==> config.mk <==
export PLATFORM = ihp-sg13g2
export DESIGN_NAME = sram_port_arbiter
export DESIGN_NICKNAME = d
export VERILOG_FILES = /design/src/rtl/sram_port_arbiter.sv
export SDC_FILE = /design/constraint.sdc
export NUM_CORES = 1
export LEC_CHECK = 0
export BUFFER_PORTS_ARGS = -buffer_cell sg13g2_buf_4
export CORE_UTILIZATION = 52
export DETAILED_ROUTE_END_ITERATION = 12
export GPL_ROUTABILITY_DRIVEN = 1
export GPL_TIMING_DRIVEN = 0
export PLACE_DENSITY = 0.87
export SKIP_LAST_GASP = 1
export SLEW_MARGIN = 20
export SYNTH_ARGS = -nofsm -noshare
export SYNTH_HDL_FRONTEND = slang
export SYNTH_SLANG_ARGS = --single-unit
==> constraint.sdc <==
create_clock -name clk -period 1.6 [get_ports clk]
set_input_delay 0.48 -clock clk [delete_from_list [all_inputs] [get_ports clk]]
set_output_delay 0.48 -clock clk [all_outputs]
set_load 0.02 [all_outputs]
==> src/rtl/sram_port_arbiter.sv <==
// sram_port_arbiter: shares one SRAM controller between two request ports.
// Optional macro: SRAM_ARB_FIXED_PRIO_EN (port 0 always wins a tie).
// Ports:
//   clk, Resetn                    clock, async active-low reset
//   req/we/addr/wdata 0,1          request side, held until doneN
//   gnt/done/rdata 0,1             winner level, done pulse, read data
//   mem_address/write_data/
//   write_en/read_data/ready       SRAM controller side
//   busy                           high whenever not idle
module sram_port_arbiter #(
    parameter int                ADDR_W       = 18,
    parameter int                DATA_W       = 16,
    parameter logic [ADDR_W-1:0] IDLE_ADDR    = 18'h0FFFF,
    parameter int                BUSY_TIMEOUT = 4
) (
    input  logic              clk,
    input  logic              Resetn,
    input  logic              req0,
    input  logic              req1,
    input  logic              we0,
    input  logic              we1,
    input  logic [ADDR_W-1:0] addr0,
    input  logic [ADDR_W-1:0] addr1,
    input  logic [DATA_W-1:0] wdata0,
    input  logic [DATA_W-1:0] wdata1,
    output logic              gnt0,
    output logic              gnt1,
    output logic              done0,
    output logic              done1,
    output logic [DATA_W-1:0] rdata0,
    output logic [DATA_W-1:0] rdata1,
    output logic [ADDR_W-1:0] mem_address,
    output logic [DATA_W-1:0] mem_write_data,
    output logic              mem_write_en,
    input  logic [DATA_W-1:0] mem_read_data,
    input  logic              mem_ready,
    output logic              busy
);

    localparam int CNT_W = $clog2(BUSY_TIMEOUT + 1);

    typedef enum logic [2:0] {
        S_IDLE,
        S_ISSUE,
        S_WAIT_BUSY,
        S_WAIT_READY,
        S_DONE
    } state_t;

    state_t             r_state;
    state_t             w_next;
    logic               r_sel;
    logic               r_we;
    logic [ADDR_W-1:0]  r_addr;
    logic [DATA_W-1:0]  r_wdata;
    logic [CNT_W-1:0]   r_cnt;

    logic               w_win;
    logic               w_skip;
    logic               w_cnt_last;
    logic               w_sel_n;
    logic               w_busy_d;
    logic               w_gnt0_d;
    logic               w_gnt1_d;
    logic               w_done0_d;
    logic               w_done1_d;
    logic               w_we_d;
    logic [ADDR_W-1:0]  w_maddr_d;
    logic [DATA_W-1:0]  w_mwd_d;
    logic [DATA_W-1:0]  w_rd0_d;
    logic [DATA_W-1:0]  w_rd1_d;
    logic [DATA_W-1:0]  w_rd_cap;

    // The controller cannot service its own idle address, so such reads
    // complete without touching the SRAM.
    assign w_skip     = (r_addr == IDLE_ADDR);
    assign w_cnt_last = (r_cnt == CNT_W'(BUSY_TIMEOUT - 1));

`ifdef SRAM_ARB_FIXED_PRIO_EN
    assign w_win = ~req0;
`else
    logic r_ptr;

    // Tie goes to the pointer; a lone requester wins outright.
    assign w_win = (req0 && req1) ? r_ptr : ~req0;

    always_ff @(posedge clk or negedge Resetn) begin
        if (!Resetn) begin
            r_ptr <= 1'b0;
        end else if (r_state == S_DONE) begin
            r_ptr <= ~r_sel;
        end
    end
`endif

    always_ff @(posedge clk or negedge Resetn) begin
        if (!Resetn) begin
            r_state <= S_IDLE;
            r_sel   <= 1'b0;
            r_we    <= 1'b0;
            r_addr  <= IDLE_ADDR;
            r_wdata <= '0;
            r_cnt   <= '0;
        end else begin
            r_state <= w_next;
            if (r_state == S_IDLE && w_next == S_ISSUE) begin
                r_sel   <= w_win;
                r_we    <= w_win ? we1 : we0;
                r_addr  <= w_win ? addr1 : addr0;
                r_wdata <= w_win ? wdata1 : wdata0;
            end
            if (r_state == S_ISSUE) begin
                r_cnt <= '0;
            end else if (r_state == S_WAIT_BUSY) begin
                r_cnt <= r_cnt + CNT_W'(1);
            end
        end
    end

    always_comb begin
        w_next = r_state;
        unique case (r_state)
            S_IDLE: begin
                if (req0 || req1) w_next = S_ISSUE;
            end
            S_ISSUE: begin
                w_next = (r_we || w_skip) ? S_DONE : S_WAIT_BUSY;
            end
            S_WAIT_BUSY: begin
                if (!mem_ready || w_cnt_last) w_next = S_WAIT_READY;
            end
            S_WAIT_READY: begin
                if (mem_ready) w_next = S_DONE;
            end
            S_DONE: begin
                w_next = S_IDLE;
            end
            default: begin
                w_next = S_IDLE;
            end
        endcase
    end

    // Outputs are registered, so their next values follow the next state.
    always_comb begin
        w_sel_n   = (r_state == S_IDLE) ? w_win : r_sel;
        w_busy_d  = (w_next != S_IDLE);
        w_gnt0_d  = w_busy_d && !w_sel_n;
        w_gnt1_d  = w_busy_d && w_sel_n;
        w_done0_d = (w_next == S_DONE) && !w_sel_n;
        w_done1_d = (w_next == S_DONE) && w_sel_n;
        w_we_d    = 1'b0;
        w_maddr_d = mem_address;
        w_mwd_d   = mem_write_data;
        w_rd0_d   = rdata0;
        w_rd1_d   = rdata1;
        // Skipped reads reach DONE straight from ISSUE and return zero.
        w_rd_cap  = (r_state == S_WAIT_READY) ? mem_read_data : '0;
        unique case (w_next)
            S_ISSUE: begin
                w_we_d    = w_win ? we1 : we0;
                w_maddr_d = w_win ? addr1 : addr0;
                w_mwd_d   = w_win ? wdata1 : wdata0;
            end
            S_DONE, S_IDLE: begin
                w_maddr_d = IDLE_ADDR;
            end
            default: begin
            end
        endcase
        if (w_next == S_DONE && !r_we) begin
            if (w_sel_n) w_rd1_d = w_rd_cap;
            else         w_rd0_d = w_rd_cap;
        end
    end

    always_ff @(posedge clk or negedge Resetn) begin
        if (!Resetn) begin
            busy           <= 1'b0;
            gnt0           <= 1'b0;
            gnt1           <= 1'b0;
            done0          <= 1'b0;
            done1          <= 1'b0;
            mem_write_en   <= 1'b0;
            mem_address    <= IDLE_ADDR;
            mem_write_data <= '0;
            rdata0         <= '0;
            rdata1         <= '0;
        end else begin
            busy           <= w_busy_d;
            gnt0           <= w_gnt0_d;
            gnt1           <= w_gnt1_d;
            done0          <= w_done0_d;
            done1          <= w_done1_d;
            mem_write_en   <= w_we_d;
            mem_address    <= w_maddr_d;
            mem_write_data <= w_mwd_d;
            rdata0         <= w_rd0_d;
            rdata1         <= w_rd1_d;
        end
    end

endmodule

**After elaboration in Yosys (flattened, before gate mapping)**

Cells that the tools add are included.
W data, S select, Z words.

- $add $sub $neg: 1
- $mul: 0
- Div/mod/pow operators: 0
- Magnitude comparators: 0
- Equality and inequality tests: 8
- Shift-type cells: 0
- Muxes and demuxes: 15
- Bitwise operators: 3
- Reduce and logical (&&, ||, !) cells: 21

Operator list:

| operator | number |
|---|---|
| $pmux W18 S2 | 1 |
| $mux W16 | 2 |
| $eq A18 B16 Y1 const B | 1 |
| $mux W18 | 1 |
| $mux W3 | 6 |
| $pmux W3 S4 | 1 |
| $eq A3 B2 Y1 const B | 3 |
| $logic_and A1 B1 Y1 | 7 |
| $eq A3 B1 Y1 const B | 2 |
| $eq A3 B3 Y1 const B | 2 |
| $logic_not A3 Y1 | 2 |
| $mux W1 | 4 |
| $reduce_and A2 Y1 | 2 |
| $reduce_bool A2 Y1 | 2 |
| $add A3 B1 Y3 const B | 1 |
| $logic_not A1 Y1 | 3 |
| $logic_or A1 B1 Y1 | 3 |
| $not A1 Y1 | 3 |
| $reduce_bool A3 Y1 | 1 |
| $reduce_or A2 Y1 | 1 |

- Bits in registers: 99
- Latch bits: 0
- Bits in writable memories: 0
- ROM bits: 0
- Bits of input ports: 91
- Output and inout bits: 72
- Logic and storage cells: 64
- Memories kept: 0

**Logic depth before layout (Yosys ltp)**

Gate-level depths: netlist of the first run.

- Depth in word-level cells: 7
- Mapped depth: 9

**Worst setup path before layout of the first run**

No wires, ideal clock.

- Path kind: input -> register
- Start point: input req0
- End point: register mem_write_data[10]
- Library setup time: 0.122 ns
- Arrival: 1.214 ns
- Required time: 1.478 ns
- Setup slack: 0.264 ns
- Stages: 6
- Buffers on the path: 2
- Cell sequence: inv_1 a21oi_1 buf_2 buf_2 mux2_1 mux2_1

- Longest elaborated chain between the ends: 4
- Elaborated cells on any way between the ends: 8
- Those cells by class: 1 x eq/ne; 4 x mux; 1 x bitwise; 2 x reduce/logical

Ends and longest elaborated chain:

| item | RTL line | source |
|---|---|---|
| start, declared | 18 | `input logic req0,` |
| $logic_or A1 B1 Y1 | 124 | `if (req0 \|\| req1) w_next = S_ISSUE;` |
| $mux W3 | 124 |  |
| $pmux W3 S4 | 122 | `unique case (r_state)` |
| $eq A3 B1 Y1 | 159 | `unique case (w_next)` |
| end signal, assigned | 197 | `mem_write_data <= w_mwd_d;` |
| end, declared | 33 | `output logic [DATA_W-1:0] mem_write_data,` |

Several ways; a longest one is shown, not always the timed one.
A chain may end at the register's enable or synchronous reset.

**Final worst setup path of the first run**

- Start point: register r_state[2]
- End point: register rdata1[15]

- Longest elaborated chain between the ends: 5
- Elaborated cells on any way between the ends: 13
- Those cells by class: 4 x eq/ne; 6 x mux; 3 x reduce/logical

Ends and longest elaborated chain:

| item | RTL line | source |
|---|---|---|
| start, declared | 50 | `state_t r_state;` |
| start signal, assigned | 105 | `r_state <= w_next;` |
| $eq A3 B2 Y1 (tied with other cells) | 122, 158 |  |
| $pmux W3 S4 | 122 |  |
| $eq A3 B3 Y1 | 171 | `if (w_next == S_DONE && !r_we) begin` |
| $logic_and A1 B1 Y1 | 171 |  |
| $reduce_and A2 Y1 (no source line) | - |  |
| end signal, assigned | 199 | `rdata1 <= w_rd1_d;` |
| end, declared | 31 | `output logic [DATA_W-1:0] rdata1,` |

Several ways; a longest one is shown, not always the timed one.

==> flow_summary.yaml, run 1 <==
status:
  status: "finished, violations left"
  violations: "fanout limit"
setup_path:
  crit_path_cell_trace: "buf_4, buf_2, nor2_2, and4_1, a21oi_2, buf_8, inv_4, buf_4, and3_1, buf_8, buf_8, buf_4, o21ai_1"
  cp.buffers_inverters: 8
  required_ps: 1810
  cp-end-kind: "flop"
  cp_max_fo: 8
  cpPeakStageDelay_ps: 180
  cp_top_family: "buffers and inverters"
  path_depth: 13
  cp_data_arrival_time_ps: 1740
  slowest_stage: "and4_1"
  rr_worst_depth: 13
  cp-start-kind: "flop"
  worstSetupPathType: "flop to flop"
logic_synthesis:
  syn_inst: 418
  ys_seq_area_share_pct: 58.5
  ys_types: 30
  synth.mux.area_fraction_pct: 10.5
  synth_comb_area_leader: "compound AO/OA/AOI/OAI gates"
  yosysTopAreaCellShare_pct: 58.5
  yosys_warnings: 1
  synthXorXnorAreaFrac_pct: 0
  ys_ff_latch: 99
  synthesis.nets: 509
  synth-compound-area-share_pct: 12.8
  netlist_area_um2: 8290
  synthSimpleGateAreaFrac_pct: 11.9
  syn_avg_cell_area_um2: 19.8
  synth.area.top_cells: "dfrbpq_1 (59%), mux2_1 (11%), a21o_1 (8.1%), nor2_1 (3.2%), o21ai_1 (2.8%)"
  synth_top_cell_by_area: "dfrbpq_1"
cells_and_area:
  ff_latch_area_um2: 4850
  diodes: 0
  final_core_util_pct: 73.6
  final_cell_mix: "buf_4 (171), dfrbpq_1 (99), inv_1 (53), a21o_1 (53), mux2_1 (48)"
  final_common_cell: "buf_4"
  area_delta_synth_final_pct: 39.3
  multiInputGateArea_um2: 2940
  drive_gt1_share_pct: 33.6
  final_cells: 657
  finalNetCount: 737
  fill_cells: 651
  finish.instance_area_um2: 11500
pwr:
  p_leak_nw: 364
  power_frac_seq_pct: 51.3
  power.density_nw_per_um2: 847
  power.internal_mw: 7.12
  sw_frac_of_total_pct: 27.1
  p_comb_share_pct: 34.5
  net-switching-power_mw: 2.65
  ir_drop_mv: 14.5
  p_clk_share_pct: 14.2
route:
  ant_nets: 0
  vias: 3909
  dr.pass1.iters: 5
  wl_per_cell_um: 29.4
  wirelength_um: 19300
  drcViolationCount: 0
  viasPerCell: 5.95
  drt_iter0_drc: 193
timing:
  max_slew_margin_pct: 90.8
  finalHoldViolCount: 0
  max_freq_mhz: 651
  fin_tns_setup_ps: 0
  drv_fanout: 1
  period_minus_slack_ps: 1540
  skew_ps: 3.78
  holdWs_ps: 303
  finalCritPeriodShare_pct: 96.0
  worst_pin_slew_ps: 229
  drv_slew: 0
  setup_viol: 0
global_routing:
  use_metal4_pct: 0.315
  grt_pass1_vias: 4205
  grt_max_degree: 17
  grt_pass1_wl_um: 29800
  grt_use_metal3_pct: 15.0
  grt.overflow.total: 0
  use_metal2_pct: 26.6
  globalRouteTotalUtil_pct: 10.1
  top_usage_layer: "Metal2"
  antenna_found_initial: 0
clock_tree:
  cts-root-buf: "buf_4"
  clkLatencyLatePin_ps: 330
  holdBufCountCts: 0
  cts_max_level: 4
  tritoncts: "built"
  max-clock-path-buffers: 2
  cts-buffers-inserted: 17
  clock-sinks: 99
  cts.clk_slew.worst_paths_ps: 40
die:
  fp.dieH_um: 161
  initial_core_util_pct: 52.8
  well_tap_count: 0
  die_area_um2: 26000
  core_um2: 15700
  floorplan.die.width_um: 161
  rows: 33
  ios: 163
flow_run:
  cap_violations: 0
worst_hold_path:
  hp-class: "flop to flop"
  holdPathStages: 2
placed_design:
  post-dp-hpwl_um: 15800
  placed_area_um2: 11000
  gp_congestion: 0.572
  io_buffers: 162
  dp_cells: 624
## cells by family (layout without fill, tap and decap cells)
logic type,Yosys count,in the layout
AO/OA/AOI/OAI,94,94
flip-flops,99,99
AND/OR/NAND/NOR,107,107
buffers and inverters,70,309
multiplexers,48,48
## repair_timing
| action | in CTS | in global routing |
|---|---|---|
| endpoints found under the setup margin | 44 | 40 |
| gates cloned | 0 | 0 |
| pin swaps | 0 | 4 |
| setup buffers | 0 | 3 |
| gates resized for setup | 15 | 13 |
| hold endpoints to repair | 0 | 0 |
## through the flow
step / setup WS, ps / power, mW
global route: -20.8 / 10.3
floorplan: 264 / 6.74
global placement: -30.0 / 7.99
finish: 64.6 / 9.77
CTS: -4.84 / 9.73
detailed placement: -463 / 8.29
## metal layers
metal / wire [um] / part of all wire (%)
Metal5: 16 / 0.083
Metal4: 881 / 4.6
Metal3: 7960 / 41
Metal2: 10500 / 54
## sequential cells by signal (all words and copies together) (netlist names), 3 cells and up
register        flops
mem_address        18
mem_write_data     16
r_addr             18
r_cnt               3
r_state             3
rdata0             16
rdata1             16
## Yosys cell counts
| master | count |
|---|---|
| dfrbpq_1 | 99 |
| nand3b_1 | 1 |
| inv_2 | 1 |
| buf_1 | 13 |
| buf_8 | 3 |
| a21oi_2 | 1 |
| o21ai_1 | 26 |
| nand4_1 | 16 |
| and3_1 | 1 |
| buf_2 | 10 |
| nor3_2 | 1 |
| or3_1 | 1 |
| nor4_2 | 3 |
| nor2b_1 | 3 |
| nand2b_1 | 5 |
| nor2_1 | 37 |
| and4_1 | 3 |
| mux2_1 | 48 |
| or4_1 | 1 |
| a22oi_1 | 4 |
| nand2_1 | 13 |
| a21o_1 | 53 |
| nand3_1 | 12 |
| a21oi_1 | 10 |
| buf_4 | 2 |
| and2_1 | 3 |
| inv_1 | 40 |
| inv_4 | 1 |
| nor4_1 | 1 |
| nor3_1 | 6 |
## area by class of cell
type / instances / area share [%]
Buffer: 28 / 2.47
Clock buffer: 17 / 3.40
Clock inverter: 13 / 0.613
Inverter: 42 / 2.04
Multi-Input combinational cell: 249 / 25.5
Sequential cell: 99 / 42.0
Timing Repair Buffer: 209 / 24.0
## worst paths after layout
path / slack (ps) / from / endpoint
worst max-delay path: 60 / r_state[2]$_DFF_PN0_ / rdata1[15]$_DFFE_PN0P_
worst min-delay path: 300 / rdata1[11]$_DFFE_PN0P_ / rdata1[11]$_DFFE_PN0P_
worst max register to register: 60 / r_state[2]$_DFF_PN0_ / rdata1[15]$_DFFE_PN0P_
worst min register to register: 300 / rdata1[11]$_DFFE_PN0P_ / rdata1[11]$_DFFE_PN0P_
max in group asynchronous: 550 / Resetn / mem_write_data[5]$_DFFE_PN0P_
min in group asynchronous: 670 / Resetn / r_cnt[0]$_DFFE_PN0P_
## worst reg2reg max path: cells and delay by family (launching register included)
family / cells / stage delay [ps]
AOI/OAI and AO/OA: 2 / 160
buffers and inverters: 8 / 690
DFF: 1 / 170
and+or+nand+nor: 3 / 400
## power by group through the flow
stage	registers, mW	logic [mW]	clock network (mW)
final	5.01	3.37	1.38
after detailed placement	5.04	3.25	0
after global placement	5.01	2.98	0
after global routing	5.08	3.65	1.52
after CTS	5.02	3.30	1.42
after floorplan	5.21	1.53	0
Note: power is estimated with default switching activity, not from simulation.
==> run 2: changes to the inputs <==
--- a/config.mk
+++ b/config.mk
@@ -6,6 +6,7 @@
 export NUM_CORES = 1
 export LEC_CHECK = 0
 export BUFFER_PORTS_ARGS = -buffer_cell sg13g2_buf_4
+export CORE_MARGIN = 20
 export CORE_UTILIZATION = 52
 export DETAILED_ROUTE_END_ITERATION = 12
 export GPL_ROUTABILITY_DRIVEN = 1
==> run 2 against run 1 <==
Net effect:
- the flow still finishes with violations (fanout limit)
- combinational power about the same
- cell count decreased by 0.30%
- worst setup slack better by 18 ps
- register-to-register slack gained 20 ps
- core utilization up 2.2 points
- first-iteration DRC count is 5.7% lower
- global-route usage shrank 0.49 points
- routed wire length increased by 0.58%
- die area up 6.3%
- critical path depth down 2
- clock skew about the same
- critical endpoint is now rdata1[6]$_DFFE_PN0P_
- largest power group unchanged
==> flow_summary.yaml, run 2 (same netlist as run 1, synthesis figures left out) <==
status:
  status: "finished, violations left"
  violations: "fanout limit"
setup_path:
  cp_max_fo: 8
  slowest_stage: "dfrbpq_1"
  r2r-start: "r_addr[7]$_DFFE_PN1P_"
  crit_top_cell: "buf_8"
  cp-end-kind: "flop"
  required_ps: 1810
  worstSetupPathType: "flop to flop"
  cp_data_arrival_time_ps: 1730
  cp-start-kind: "flop"
  ff2ff_setup_slack_ps: 80
  r2r-end: "rdata1[6]$_DFFE_PN0P_"
  crit_path_cell_trace: "nor4_2, and4_1, a21oi_2, buf_8, inv_4, buf_4, and3_1, buf_8, buf_8, buf_4, o21ai_1"
  rr_worst_depth: 11
  cpPeakStageDelay_ps: 200
worst_hold_path:
  hold_path.startpoint: "r_ptr$_DFFE_PN0P_"
  hp-class: "flop to flop"
  worstHoldEndpoint: "r_ptr$_DFFE_PN0P_"
  holdPathStages: 2
cells_and_area:
  finalNetCount: 735
  diodes: 0
  drive_gt1_share_pct: 33.9
  final_core_util_pct: 75.7
  final_common_cell: "buf_4"
  reg.largest.list: "mem_address x18, r_addr x18"
  finish.instance_area_um2: 11500
  area_delta_synth_final_pct: 39.0
  final_cell_mix: "buf_4 (170), dfrbpq_1 (99), inv_1 (53), a21o_1 (53), mux2_1 (48)"
global_routing:
  globalRouteTotalUtil_pct: 9.62
  grt.overflow.total: 0
  grt_pass1_vias: 4211
  grt_pass1_wl_um: 30100
  antenna_found_initial: 0
  grt_max_degree: 17
placed_design:
  dp_slack_ps: -405
  post-dp-hpwl_um: 16300
  gp_congestion: 0.579
  io_buffers: 162
  placed_area_um2: 11000
die:
  ios: 163
  rows: 32
  die_area_um2: 27600
  floorplan.die.width_um: 166
  well_tap_count: 0
  core_um2: 15200
  fp.dieH_um: 166
  initial_core_util_pct: 54.5
flow_run:
  cap_violations: 0
route:
  wl_metal3_um: 7960
  wirelength_um: 19400
  vias: 3908
  wl_metal4_um: 667
  drcViolationCount: 0
  wl_per_cell_um: 29.7
  drt_iter0_drc: 182
  wl_metal2_um: 10800
  viasPerCell: 5.97
  ant_nets: 0
  dr.pass1.iters: 4
clock_tree:
  holdBufCountCts: 0
  cts-root-buf: "buf_4"
  cts-buffers-inserted: 17
  clock-sinks: 99
  max-clock-path-buffers: 2
  clkLatencyLatePin_ps: 330
  cts_max_level: 4
  cts.clk_slew.worst_paths_ps: 40
  tritoncts: "built"
timing:
  holdWs_ps: 291
  period_minus_slack_ps: 1520
  setup_viol: 0
  drv_slew: 0
  max_slew_margin_pct: 90.7
  finalCritPeriodShare_pct: 94.8
  drv_fanout: 1
  finalHoldViolCount: 0
  final.setup.worst_slack_ps: 82.7
  skew_ps: 3.96
  worst_pin_slew_ps: 233
  fin_tns_setup_ps: 0
  max_freq_mhz: 659
pwr:
  ir_drop_mv: 10.5
  power.density_nw_per_um2: 848
  p_leak_nw: 332
run 2: cell types whose count changed in the layout (fill, tap and decap cells not counted):
cell | before | now
a21oi_1 | 7 | 8
buf_2 | 18 | 20
buf_1 | 45 | 42
nor2b_2 | 1 | 2
a21oi_2 | 4 | 3
nor2b_1 | 2 | 1
buf_4 | 171 | 170
run 2: power by group:
group	switching, mW	internal, mW
clock network	0.603	0.778
registers	0.371	4.65
logic	1.69	1.68
total	2.66	7.11
run 2: critical path, delay by kind of cell, from the launching register on:
family / cells / cell delay [ps]
simple gates: 3 / 520
buf+inv: 6 / 520
flops: 1 / 200
compound gates: 2 / 150
run 2: what timing repair did:
action,4_1_cts,5_1_grt
endpoints found under the setup margin,43,43
endpoints found under the hold margin,0,0
setup buffers,0,1
gates resized for setup,15,13
pin swaps,0,4
run 2: worst max path at each step:
stage	start	endpoint	slack (ps)	cells past startpoint
after global placement	req0	mem_write_data[12]$_DFFE_PN0P_	-20	7
after global routing	r_state[0]$_DFF_PN0_	rdata0[6]$_DFFE_PN0P_	-0.04	10
after CTS	r_state[2]$_DFF_PN0_	rdata1[11]$_DFFE_PN0P_	10	13
after floorplan	req0	mem_write_data[10]$_DFFE_PN0P_	260	6
after detailed placement	req0	r_addr[17]$_DFFE_PN0P_	-410	10
final	r_addr[7]$_DFFE_PN1P_	rdata1[6]$_DFFE_PN0P_	80	11
run 2: cell type report:
| type | count | area, um2 |
|---|---|---|
| Multi-Input combinational cell | 249 | 2940 |
| Clock buffer | 17 | 392 |
| Timing Repair Buffer | 207 | 2750 |
| Buffer | 28 | 285 |
| Fill cell | 634 | 3690 |
| Inverter | 42 | 236 |
| Clock inverter | 13 | 70.8 |
| Sequential cell | 99 | 4850 |
run 2: through the flow:
step	power [mW]	instances
2_1_floorplan	6.74	418
3_3_place_gp	7.99	580
3_5_place_dp	8.31	624
4_1_cts	9.75	654
5_1_grt	10.2	655
6_report	9.77	655
run 2: per-layer routing:
layer,vias up,GRT usage (%),share of wire [%]
Metal4,0,0.178,3.4
Metal1,1978,-,-
Metal2,1812,26.0,56
Metal3,118,13.8,41
Metal5,-,0,0
